### config.mk
export PLATFORM = ihp-sg13g2
export DESIGN_NAME = seg_display_scanner
export DESIGN_NICKNAME = d
export VERILOG_FILES = /design/src/rtl/seg_display_scanner_pkg.sv /design/src/rtl/seg_display_scanner_scan_counter.sv /design/src/rtl/seg_display_scanner.sv
export SDC_FILE = /design/constraint.sdc
export NUM_CORES = 1
export LEC_CHECK = 0
export BUFFER_PORTS_ARGS = -buffer_cell sg13g2_buf_2
export CAP_MARGIN = 25
export CORE_ASPECT_RATIO = 0.5
export CORE_MARGIN = 20
export CORE_UTILIZATION = 50
export CTS_CLUSTER_SIZE = 4
export DETAILED_ROUTE_END_ITERATION = 8
export HOLD_SLACK_MARGIN = 0.12
export PLACE_DENSITY = 0.88
export SYNTH_ARGS = -nofsm -noshare
export SYNTH_HDL_FRONTEND = slang
export SYNTH_SLANG_ARGS = --single-unit
### constraint.sdc
create_clock -name clk -period 1.1 [get_ports clk]
set_input_delay 0.22 -clock clk [delete_from_list [all_inputs] [get_ports clk]]
set_output_delay 0.22 -clock clk [all_outputs]
set_load 0.01 [all_outputs]
### src/rtl/seg_display_scanner_pkg.sv
// -----------------------------------------------------------------------------
// seg_disp_pkg
//   Shared constants for the seven-segment display scanner.
//   - SEG_W   : number of segment lines (a..g)
//   - SEG_OFF : active-high "all segments dark" pattern
//   - HEX_SEG : hex digit to segment table, bit order g..a, 1 = lit
// -----------------------------------------------------------------------------
package seg_disp_pkg;

    localparam int SEG_W = 7;

    localparam logic [SEG_W-1:0] SEG_OFF = '0;

    localparam logic [SEG_W-1:0] HEX_SEG [16] = '{
        7'h3F, 7'h06, 7'h5B, 7'h4F,   // 0 1 2 3
        7'h66, 7'h6D, 7'h7D, 7'h07,   // 4 5 6 7
        7'h7F, 7'h6F, 7'h77, 7'h7C,   // 8 9 A b
        7'h39, 7'h5E, 7'h79, 7'h71    // C d E F
    };

    // Convenience lookup for upstream counters that hold BCD/hex nibbles.
    function automatic logic [SEG_W-1:0] hex_to_seg(input logic [3:0] value);
        return HEX_SEG[value];
    endfunction

endpackage

### src/rtl/seg_display_scanner_scan_counter.sv
// -----------------------------------------------------------------------------
// seg_scan_counter
//   Refresh divider and digit index for the display scan. div_cnt runs
//   0..REFRESH_DIV-1; on its wrap the digit index advances, wrapping from
//   NUM_DIGITS-1 back to 0.
//   Ports:
//     clk_i, rst_ni    : clock, asynchronous active-low reset
//     div_cnt_o        : position inside the current digit slot
//     digit_idx_o      : digit currently being scanned
//     frame_start_o    : state (digit 0, div 0) - shadow load point
//     frame_end_o      : state (last digit, last div) - scan wrap point
// -----------------------------------------------------------------------------
module seg_scan_counter #(
    parameter  int NUM_DIGITS  = 4,
    parameter  int REFRESH_DIV = 100000,
    localparam int DIV_W       = (REFRESH_DIV > 1) ? $clog2(REFRESH_DIV) : 1,
    localparam int IDX_W       = (NUM_DIGITS  > 1) ? $clog2(NUM_DIGITS)  : 1
) (
    input  logic             clk_i,
    input  logic             rst_ni,
    output logic [DIV_W-1:0] div_cnt_o,
    output logic [IDX_W-1:0] digit_idx_o,
    output logic             frame_start_o,
    output logic             frame_end_o
);

    localparam logic [DIV_W-1:0] DIV_LAST = DIV_W'(REFRESH_DIV - 1);
    localparam logic [IDX_W-1:0] IDX_LAST = IDX_W'(NUM_DIGITS - 1);

    logic [DIV_W-1:0] div_cnt_q,   div_cnt_d;
    logic [IDX_W-1:0] digit_idx_q, digit_idx_d;
    logic             div_wrap;

    // NOTE: every signal driven in always_comb gets a default first, so no
    // path can leave it unassigned and infer a latch.
    always_comb begin
        div_wrap    = (div_cnt_q == DIV_LAST);
        div_cnt_d   = div_cnt_q + 1'b1;
        digit_idx_d = digit_idx_q;
        if (div_wrap) begin
            div_cnt_d   = '0;
            // Explicit wrap: NUM_DIGITS need not be a power of two.
            digit_idx_d = (digit_idx_q == IDX_LAST) ? '0 : digit_idx_q + 1'b1;
        end
    end

    // NOTE: state registers use non-blocking assignments so all flops update
    // from the same pre-edge values regardless of evaluation order.
    always_ff @(posedge clk_i or negedge rst_ni) begin
        if (!rst_ni) begin
            div_cnt_q   <= '0;
            digit_idx_q <= '0;
        end else begin
            div_cnt_q   <= div_cnt_d;
            digit_idx_q <= digit_idx_d;
        end
    end

    assign div_cnt_o     = div_cnt_q;
    assign digit_idx_o   = digit_idx_q;
    assign frame_start_o = (digit_idx_q == '0)      && (div_cnt_q == '0);
    assign frame_end_o   = (digit_idx_q == IDX_LAST) && div_wrap;

endmodule

### src/rtl/seg_display_scanner.sv
// -----------------------------------------------------------------------------
// seg_display_scanner
//   Time-multiplexed N-digit seven-segment driver with frame-coherent shadow
//   latching, per-digit blanking/decimal point and an anti-ghosting blank gap
//   at the start of every digit slot. All pin outputs are registered.
//   Ports:
//     clk, rst_n  : clock, asynchronous active-low reset
//     digit_segs  : 7 bits per digit, digit i at [7i+6:7i], g..a, 1 = lit
//     digit_dp    : decimal point per digit, 1 = lit
//     digit_en    : 1 = digit shown, 0 = digit blanked (slot still consumed)
//     seg, dp     : segment / decimal point pins, polarity SEG_ACTIVE_LOW
//     an          : one-hot anode pins, polarity AN_ACTIVE_LOW
//     frame_tick  : one-cycle pulse as the scan wraps back to digit 0
// -----------------------------------------------------------------------------
module seg_display_scanner
    import seg_disp_pkg::*;
#(
    parameter int NUM_DIGITS     = 4,
    parameter int REFRESH_DIV    = 100000,
    parameter int BLANK_CYCLES   = 1000,
    parameter bit SEG_ACTIVE_LOW = 1'b1,
    parameter bit AN_ACTIVE_LOW  = 1'b1
) (
    input  logic                        clk,
    input  logic                        rst_n,
    input  logic [SEG_W*NUM_DIGITS-1:0] digit_segs,
    input  logic [NUM_DIGITS-1:0]       digit_dp,
    input  logic [NUM_DIGITS-1:0]       digit_en,
    output logic [SEG_W-1:0]            seg,
    output logic                        dp,
    output logic [NUM_DIGITS-1:0]       an,
    output logic                        frame_tick
);

    localparam int DIV_W = (REFRESH_DIV > 1) ? $clog2(REFRESH_DIV) : 1;
    localparam int IDX_W = (NUM_DIGITS  > 1) ? $clog2(NUM_DIGITS)  : 1;

    localparam logic [DIV_W-1:0]      BLANK_END = DIV_W'(BLANK_CYCLES);
    // XOR masks that turn active-high internal values into pin levels; they
    // are also the inactive pin levels driven during reset.
    localparam logic [NUM_DIGITS-1:0] AN_INV    = {NUM_DIGITS{AN_ACTIVE_LOW}};
    localparam logic [SEG_W-1:0]      SEG_INV   = {SEG_W{SEG_ACTIVE_LOW}};

    logic [DIV_W-1:0] div_cnt;
    logic [IDX_W-1:0] digit_idx;
    logic             frame_start;
    logic             frame_end;

    seg_scan_counter #(
        .NUM_DIGITS  (NUM_DIGITS),
        .REFRESH_DIV (REFRESH_DIV)
    ) u_scan_counter (
        .clk_i         (clk),
        .rst_ni        (rst_n),
        .div_cnt_o     (div_cnt),
        .digit_idx_o   (digit_idx),
        .frame_start_o (frame_start),
        .frame_end_o   (frame_end)
    );

    logic [SEG_W*NUM_DIGITS-1:0] shadow_segs_q, shadow_segs_d;
    logic [NUM_DIGITS-1:0]       shadow_dp_q,   shadow_dp_d;
    logic [NUM_DIGITS-1:0]       shadow_en_q,   shadow_en_d;

    logic [NUM_DIGITS-1:0] an_q,  an_d;
    logic [SEG_W-1:0]      seg_q, seg_d;
    logic                  dp_q,  dp_d;
    logic                  frame_tick_q, frame_tick_d;

    logic [SEG_W-1:0]      cur_segs;
    logic                  blank;

    always_comb begin
        // Inputs are sampled only at the frame boundary so a counter update
        // can never tear across digits within one frame.
        shadow_segs_d = shadow_segs_q;
        shadow_dp_d   = shadow_dp_q;
        shadow_en_d   = shadow_en_q;
        if (frame_start) begin
            shadow_segs_d = digit_segs;
            shadow_dp_d   = digit_dp;
            shadow_en_d   = digit_en;
        end

        // Outputs are built from the pre-update shadow. The load cycle sits at
        // div_cnt == 0, which is always inside the blank gap, so stale shadow
        // contents never reach the pins.
        cur_segs = shadow_segs_q[int'(digit_idx)*SEG_W +: SEG_W];
        blank    = (div_cnt < BLANK_END) || !shadow_en_q[digit_idx];

        an_d  = blank ? '0 : (NUM_DIGITS'(1) << digit_idx);
        seg_d = blank ? SEG_OFF : cur_segs;
        dp_d  = !blank && shadow_dp_q[digit_idx];

        an_d  = an_d  ^ AN_INV;
        seg_d = seg_d ^ SEG_INV;
        dp_d  = dp_d  ^ SEG_ACTIVE_LOW;

        // Registered wrap flag lands in the same cycle as the boundary state.
        frame_tick_d = frame_end;
    end

    always_ff @(posedge clk or negedge rst_n) begin
        if (!rst_n) begin
            // NOTE: the shadow bank is reset too (it is plain flops, not a RAM),
            // keeping the display dark and deterministic until the first load.
            shadow_segs_q <= '0;
            shadow_dp_q   <= '0;
            shadow_en_q   <= '0;
            an_q          <= AN_INV;
            seg_q         <= SEG_INV;
            dp_q          <= SEG_ACTIVE_LOW;
            frame_tick_q  <= 1'b0;
        end else begin
            shadow_segs_q <= shadow_segs_d;
            shadow_dp_q   <= shadow_dp_d;
            shadow_en_q   <= shadow_en_d;
            an_q          <= an_d;
            seg_q         <= seg_d;
            dp_q          <= dp_d;
            frame_tick_q  <= frame_tick_d;
        end
    end

    assign an         = an_q;
    assign seg        = seg_q;
    assign dp         = dp_q;
    assign frame_tick = frame_tick_q;

endmodule

==> results of run 1 <==
[path summary, 6_finish.rpt]
| path | from | end |
|---|---|---|
| hold reg to reg | u_scan_counter.div_cnt_o[3] | u_scan_counter.div_cnt_o[3] |
| min in group asynchronous | rst_n | shadow_segs_q[17] |
| hold / removal | digit_segs[9] | shadow_segs_q[9] |
| setup reg to reg | u_scan_counter.div_cnt_o[11] | shadow_segs_q[22] |
| max in group asynchronous | rst_n | shadow_segs_q[23] |
| setup / recovery | u_scan_counter.div_cnt_o[11] | shadow_segs_q[22] |
[worst max-delay path, cell delays in order, from the launching register on]
cell and delay, ns:
dfrbpq_2 0.19, or4_1 0.24, or4_1 0.22, nor3_2 0.13, buf_2 0.13, buf_8 0.10
buf_16 0.08, mux2_1 0.17
[state kept, by name (all words and copies together) (netlist names)]
name / cells
shadow_segs_q: 28
u_scan_counter.digit_idx_o: 2
u_scan_counter.div_cnt_o: 17
frame_tick: 1
seg: 7
shadow_dp_q: 4
shadow_en_q: 4
an: 4
dp: 1
[metrics by stage]
step                      cell area (sq um)  hold WS, ns  utilization (%)
final                                  7940       0.1340            78.93
after detailed placement               6209       0.2893            61.72
after floorplan                        5478       0.2620                -
after global routing                   7940       0.1109            78.93
after CTS                              7611       0.1206            75.67
after global placement                 6209       0.2896            61.72
[cells by family after synthesis]
family | count (synthesis) | share of synthesized area [%]
buffers and inverters | 29 | 5.633
AOI/OAI and AO/OA | 5 | 0.8284
muxes | 45 | 18.39
and+or+nand+nor | 56 | 10.07
xor gates and xnor gates | 16 | 4.241
DFF | 68 | 60.83
[routing by layer]
| layer | GRT usage, % | vias to the layer above |
|---|---|---|
| Metal5 | 0 | - |
| Metal2 | 25.81 | 1348 |
| Metal3 | 12.64 | 201 |
| Metal1 | - | 1135 |
| Metal4 | 0.7048 | 0 |
[synthesized netlist by cell type (all sizes together)]
cell type | instances | area, sq um
o21ai | 3 | 27.22
xor2 | 6 | 87.09
nand2 | 6 | 43.55
buf | 9 | 199.6
and4 | 3 | 43.55
nor3 | 8 | 79.83
nor2b | 8 | 72.58
or2 | 1 | 9.072
inv | 20 | 108.9
mux4 | 9 | 342.9
dfrbpq | 68 | 3331
xnor2 | 10 | 145.2
nand4 | 5 | 54.43
or3 | 3 | 39.92
mux2 | 36 | 664.1
a21oi | 2 | 18.14
nand3 | 5 | 45.36
nand3b | 1 | 12.70
nor4 | 1 | 10.89
or4 | 4 | 58.06
and2 | 1 | 9.072
nor2 | 10 | 72.58
[layout make-up]
type | count | area (sq um) | area share [%]
sequential | 68 | 3342 | 42.09
inverter | 20 | 108.9 | 1.371
clock buffer | 20 | 771.1 | 9.712
multi-input combinational | 122 | 1923 | 24.22
timing repair buffer | 137 | 1729 | 21.78
clock inverter | 12 | 65.32 | 0.8227
[power groups by stage]
stage	clock [mW]	combinational (mW)	sequential, mW
3_5_place_dp	0	0.156	3.40
2_1_floorplan	0	0.0536	3.39
3_3_place_gp	0	0.149	3.40
4_1_cts	3.16	0.216	3.38
5_1_grt	3.35	0.253	3.39
6_report	3.24	0.243	3.39
[layout by cell type (no fill, tap or decap), drive strengths merged, types with 2 or more instances in the layout]
cell         count
dfrbpq          68
nor3             8
mux2            36
nand3            5
a21oi            2
or4              4
buf            129
nand2            6
and4             3
o21ai            3
xor2             6
nand4            5
mux4             9
nor2b            8
xnor2           10
nor2            10
or3              3
inv             32
dlygate4sd3     28
[timing repair]
action                                  4_1_cts  5_1_grt
resized for setup                            21       27
pin swaps                                    10        9
hold endpoints to repair                     23        5
endpoints found under the setup margin       52       61
hold buffers                                 23        5
setup buffers                                 9        8
==> reports/results.tsv, run 1 <==
metric	value	unit
outcome	complete, but fails checks	
violations	max-fanout violations, negative setup slack	
syn_inst	219	
start_kind	flop	
die_area	21430	sq um
skew	0.009008	ns
synth_seq_cells	68	
wl_metal3	6311	microns
syn_area	5476	sq um
track_usage	9.265	%
nets	404	
worst_hold_path_type	in2reg	
leakagePower	231.8	nW
drv_fanout	1	
tightest_slew	0.2293	ns
cp-end-kind	flop	
ys_types	28	
grt_max_degree	17	
whs_path_depth	2	
antenna_left	0	
initial_utilization	54.44	%
drt_first_pass_iters	4	
coreArea	10060	sq um
clk_latency	0.30	ns
path_class	reg2reg	
grt_antenna_before_repair	0	
top_layer	Metal4	
irDropWorstVdd	3.864	mV
dieHeight	114	microns
post-route-drc-count	0	
syn-num-nets	257	
hold_violations	0	
die_w	188	microns
seq_area_frac_synth	60.83	%
pwr-share-comb	3.5	%
clock-sinks	68	
slew-limit-headroom	90.86	%
hpwlAfterDp	7197	microns
final.setup.tns	-10.93	ns
grt_pass1_vias	2589	
cts_tree	built	
drive_gt1_share	33.77	%
slew_violations	0	
p_clk_share	47.2	%
wl_metal4	1622	microns
wl	16040	microns
numCtsBuffers	17	
place.gp.congestion	0.5277	
fin_crit_sh	124.3	%
drt-wirelength-per-cell	42.33	microns
timing.final.crit_period	1.368	ns
placement_rows	18	
grt_pass1_wl	21160	microns
setup_viol_count_final	59	
cts_max_path_buffers	2	
fillers	285	
rr_worst_depth	7	
avgSynthCellArea	25.00	sq um
place_inst	306	
port_buffers	50	
cp.arrival	1.54	ns
power.switching	1.129	mW
dp_slack	-0.07573	ns
area_growth	45.00	%
ioPinCount	51	
routed-via-count	2684	
swShare	16.43	%
p_int	5.743	mW
worst_slack	-0.2676	ns
first_iter_violations	286	
clkTransAtPathRegs	0.03	ns
path_max_fanout	6	
rsz0062_at_grt	yes	
critical_path_required	1.27	ns
grt-ovfl-total	0	
fin_cells	379	
cts.htree.levels	4	
metal2_length	8108	microns
viasPerCell	7.082	
antenna_cells	0	
root_buffer	buf_8	
timing.fmax	731.2	MHz
power	6.872	mW
synth_warnings	1	
ff2ff_setup_slack	-0.27	ns
pwr-share-seq	49.3	%
cap_violations	0	
nWellTaps	0	
power_density	865.5	nW/um^2
Power figures use the tool's default switching activity.
==> run 2, diff against run 1 <==
- CORE_ASPECT_RATIO: 0.5 -> 2
- CORE_UTILIZATION: 50 -> 52
- CTS_BUF_LIST: unset -> sg13g2_buf_2 sg13g2_buf_4 sg13g2_buf_8
- PLACE_DENSITY: 0.88 -> 0.9
==> reports/results.tsv, run 2 (synthesis gave the netlist of run 1 again) <==
metric	value	unit
tightest_slew	0.2312	ns
worst_hold_slack	0.1850	ns
dieHeight	185.1	microns
cts_tree	built	
skew	0.005238	ns
place_inst	307	
ioPinCount	51	
slew_violations	0	
hold_violations	0	
die_area	20840	sq um
fillers	419	
fin_crit_sh	108.1	%
coreArea	10070	sq um
irDropWorstVdd	8.327	mV
outcome	complete, but fails checks	
leakagePower	255.8	nW
antenna_left	0	
cts.htree.levels	4	
cp-end-kind	flop	
worst_slack	-0.08926	ns
first_iter_violations	164	
placement_rows	37	
grt_max_degree	17	
clock-sinks	68	
area_growth	26.47	%
dp_slack	-0.08608	ns
grt_pass1_wl	15580	microns
place.gp.congestion	0.5232	
cap_violations	0	
path_cells	or4_1 -> or4_1 -> nor3_2 -> buf_8 -> buf_16 -> mux2_2	
power_density	786.3	nW/um^2
root_buffer	buf_8	
layout_common_cells	dfrbpq_1, buf_2, buf_1	
drt-wirelength-per-cell	29.78	microns
drive_gt1_share	30.86	%
nets	375	
post-route-drc-count	0	
crit_path_top_delay_cell	or4_1	
track_usage	7.265	%
worst_hold_path_type	in2reg	
slew-limit-headroom	90.78	%
wl	10420	microns
crit_buf_inv	2	
timing.final.crit_period	1.189	ns
path_delay_family	simple AND/OR/NAND/NOR gates	
path_max_fanout	8	
violations	max-fanout violations, negative setup slack	
nWellTaps	0	
numCtsBuffers	17	
regArea	3335	sq um
drv_fanout	1	
viasPerCell	6.020	
start_kind	flop	
cts_max_path_buffers	2	
rsz0062_at_grt	yes	
slowest_delay	0.22	ns
clk_latency	0.22	ns
crit_top_cell	or4_1	
critical_path_required	1.20	ns
grt_antenna_before_repair	0	
regMostFlops	shadow_segs_q	
multi_input_area	1872	sq um
drt_first_pass_iters	4	
antenna_cells	0	
setup_viol_count_final	52	
path_class	reg2reg	
grt-ovfl-total	0	
hpwlAfterDp	7027	microns
port_buffers	50	
initial_utilization	54.38	%
timing.fmax	840.9	MHz
final_common_cell	dfrbpq_1	
die_w	112.6	microns
clkTransAtPathRegs	0.03	ns
cp.arrival	1.29	ns
largest_register_ff_count	28	
fin_cells	350	
grt_pass1_vias	2116	
routed-via-count	2107	
[run 2: cell count changes in the layout (fill, tap and decap cells not counted), moves of 3 or more]
cell	delta
buf_1	+4
dfrbpq_2	-4
buf_2	+4
buf_16	-17
buf_8	+10
dlygate4sd3_1	-28
nor3_2	-3
dfrbpq_1	+4
nor3_1	+3
[run 2: path summary, 6_finish.rpt]
path	from	to	slack, ns	cells past startpoint
setup / recovery	u_scan_counter.div_cnt_o[11]	shadow_dp_q[2]	-0.09	6
hold / removal	digit_segs[13]	shadow_segs_q[13]	0.18	2
setup reg to reg	u_scan_counter.div_cnt_o[11]	shadow_dp_q[2]	-0.09	6
hold reg to reg	u_scan_counter.div_cnt_o[3]	u_scan_counter.div_cnt_o[3]	0.31	1
max in group asynchronous	rst_n	shadow_segs_q[4]	0.48	3
min in group asynchronous	rst_n	u_scan_counter.div_cnt_o[16]	0.26	2
[run 2: what timing repair did]
action                                  in CTS  in global routing
endpoints found under the setup margin      48                 57
setup buffers                                5                  7
pin swaps                                    2                  6
hold buffers                                 0                  0
resized for setup                            5                  7
[run 2: per-layer routing]
| metal | up-vias | global-route usage, % | routed length [microns] |
|---|---|---|---|
| Metal5 | - | 0 | 0 |
| Metal1 | 1079 | - | - |
| Metal2 | 950 | 22.09 | 6357 |
| Metal3 | 78 | 8.582 | 3575 |
| Metal4 | 0 | 0.1628 | 488 |
[run 2: final cells by class]
class | count | share of cell area [%]
inverters | 20 | 1.572
multi-input cells | 122 | 27.04
repair buffers | 108 | 16.11
clock inverters | 12 | 0.9431
clock buffers | 20 | 6.183
flip-flops and latches | 68 | 48.15
[run 2: power breakdown]
group | internal, mW | switching, mW | total, mW
sequential | 3.35 | 0.0276 | 3.38
combinational | 0.0952 | 0.0594 | 0.155
clock | 1.21 | 0.705 | 1.91
[run 2: stage by stage]
| stage | setup TNS (ns) | power [mW] | util (%) | cell area, sq um |
|---|---|---|---|---|
| 2_1_floorplan | -0.6854 | 3.447 | - | 5478 |
| 3_3_place_gp | -1.538 | 3.542 | 62.13 | 6256 |
| 3_5_place_dp | -2.021 | 3.553 | 62.13 | 6256 |
| 4_1_cts | -2.281 | 5.456 | 67.87 | 6835 |
| 5_1_grt | -5.494 | 5.586 | 68.77 | 6926 |
| 6_report | -3.033 | 5.446 | 68.77 | 6926 |
==> run 3, diff against run 2 <==
- SYNTH_HIERARCHICAL: unset -> 1
==> reports/results.tsv, run 3 <==
metric	value	unit
largest_register_ff_count	28	
fin_crit_sh	110.6	%
root_buffer	buf_8	
pwr-share-comb	2.9	%
layout_common_cells	buf_2, dfrbpq_1, buf_1	
skew	0.004267	ns
die_area	21370	sq um
wl	11940	microns
rsz0062_at_grt	yes	
slew-limit-headroom	92.07	%
fillers	407	
drt-wirelength-per-cell	30.38	microns
ys_types	31	
place.gp.congestion	0.5254	
drt_first_pass_iters	5	
critical_path_required	1.21	ns
rr_worst_depth	6	
nWellTaps	0	
grt_pass1_vias	2387	
outcome	complete, but fails checks	
rr_startpoint	u_scan_counter/div_cnt_o[12]	
synth_common_cells	dfrbpq_1, mux2_1, inv_1	
power.switching	0.7912	mW
swShare	14.68	%
syn-num-nets	275	
syn_area	5672	sq um
cts.htree.levels	4	
coreArea	10550	sq um
synth_seq_cells	68	
timing.fmax	822.2	MHz
hpwlAfterDp	8322	microns
regArea	3349	sq um
power_density	721.3	nW/um^2
fin_area	7470	sq um
violations	max-fanout violations, negative setup slack	
final.setup.tns	-4.268	ns
wl_metal4	1215	microns
viasPerCell	6.573	
antenna_left	0	
ioPinCount	51	
grt_antenna_before_repair	0	
hold_violations	0	
initial_utilization	53.77	%
leakagePower	263.6	nW
drive_gt1_share	37.66	%
regMostFlops	shadow_segs_q	
antenna_cells	0	
r2r_end	shadow_segs_q[0]	
seq_area_frac_synth	58.73	%
clk_latency	0.22	ns
synth_top_area_cell	dfrbpq_1	
cp.arrival	1.32	ns
wl_metal3	3900	microns
area_growth	31.70	%
nets	421	
synthTopCellsByArea	dfrbpq_1, mux2_1, mux4_1	
port_buffers	50	
numCtsBuffers	17	
cts_tree	built	
ff2ff_setup_slack	-0.12	ns
drv_fanout	1	
path_max_fanout	8	
slew_violations	0	
worst_slack	-0.1163	ns
grt_max_degree	17	
routed-via-count	2583	
p_int	4.597	mW
synth.most_common_cell	dfrbpq_1	
p_clk_share	34.3	%
final_common_cell	buf_2	
multi_input_area	2090	sq um
tightest_slew	0.1989	ns
cts_max_path_buffers	2	
ys.flop_type	dfrbpq_1	
first_iter_violations	211	
worst_hold_path_type	in2async	
metal2_length	6819	microns
cp-end-kind	flop	
post-route-drc-count	0	
die_w	113.9	microns
timing.final.crit_period	1.216	ns
pwr-share-seq	62.7	%
synth_warnings	4	
grt-ovfl-total	0	
avgSynthCellArea	23.93	sq um
cap_violations	0	
setup_viol_count_final	56	
track_usage	7.483	%
dpl_cell_area	6545	sq um
syn_inst	237	
clkTransAtPathRegs	0.03	ns
synth_top_cell_area_share	58.73	%
top_layer	Metal5	
irDropWorstVdd	7.042	mV
grt_pass1_wl	17020	microns
dieHeight	187.7	microns
start_kind	flop	
placement_rows	38	
clock-sinks	68	
path_class	reg2reg	
run 3: metal layers:
metal,vias up,global-route usage (%)
Metal5,-,0
Metal2,1184,22.20
Metal3,177,8.808
Metal1,1220,-
Metal4,2,0.3479
run 3: how the worst max path moves through the flow:
stage | to | from | slack, ns
after floorplan | shadow_segs_q[21] | u_scan_counter/div_cnt_o[12] | -0.02
after global placement | shadow_segs_q[25] | u_scan_counter/digit_idx_o[0] | -0.15
after detailed placement | shadow_segs_q[18] | u_scan_counter/div_cnt_o[0] | -0.24
after CTS | shadow_segs_q[23] | u_scan_counter/div_cnt_o[6] | -0.07
after global routing | shadow_segs_q[15] | u_scan_counter/div_cnt_o[3] | -0.16
final | shadow_segs_q[0] | u_scan_counter/div_cnt_o[12] | -0.12
run 3: cell families (layout without fill, tap and decap cells):
group,count (synthesis),count (layout),share of synthesized area [%]
DFF,68,68,58.73
xor gates and xnor gates,14,14,3.583
muxes,46,46,17.53
buffers and inverters,38,194,5.854
AOI/OAI and AO/OA,21,21,4.575
and+or+nand+nor,50,50,9.725
run 3: per-stage QoR:
stage               total power [mW]  setup slack (ns)  hold slack, ns  instances  util [%]
floorplan                      3.447          -0.01997          0.2764        237         -
global placement               3.543           -0.1508          0.3084        344     62.04
detailed placement             3.558           -0.2418          0.3116        344     62.04
CTS                            5.390          -0.07326          0.1735        381     68.66
global route                   5.507           -0.1622          0.1616        393     70.81
finish                         5.388           -0.1163          0.1822        393     70.81
run 3: cell type report:
class	count	area share, %
clock buffer	17	5.368
clock inverter	12	0.8744
inverter	24	1.749
multi-input combinational	131	27.98
sequential	68	44.84
timing repair buffer	141	19.19
run 3: critical path: stages, from the launching register on:
cell and delay, ns:
dfrbpq_2 0.18, or4_1 0.25, or2_1 0.15, nor3_2 0.13, buf_8 0.12, buf_2 0.10
mux2_1 0.17
run 3: power groups by stage:
stage / Clock, mW / Sequential [mW] / Combinational (mW)
detailed placement: 0 / 3.40 / 0.153
finish: 1.85 / 3.38 / 0.157
global route: 1.95 / 3.38 / 0.169
CTS: 1.86 / 3.38 / 0.155
floorplan: 0 / 3.39 / 0.0538
global placement: 0 / 3.40 / 0.144
run 3: timing repair:
| action | CTS | global route |
|---|---|---|
| setup buffers | 9 | 14 |
| endpoints found under the setup margin | 57 | 60 |
| gates resized for setup | 29 | 36 |
| hold buffers | 0 | 0 |
| pin swaps | 13 | 30 |
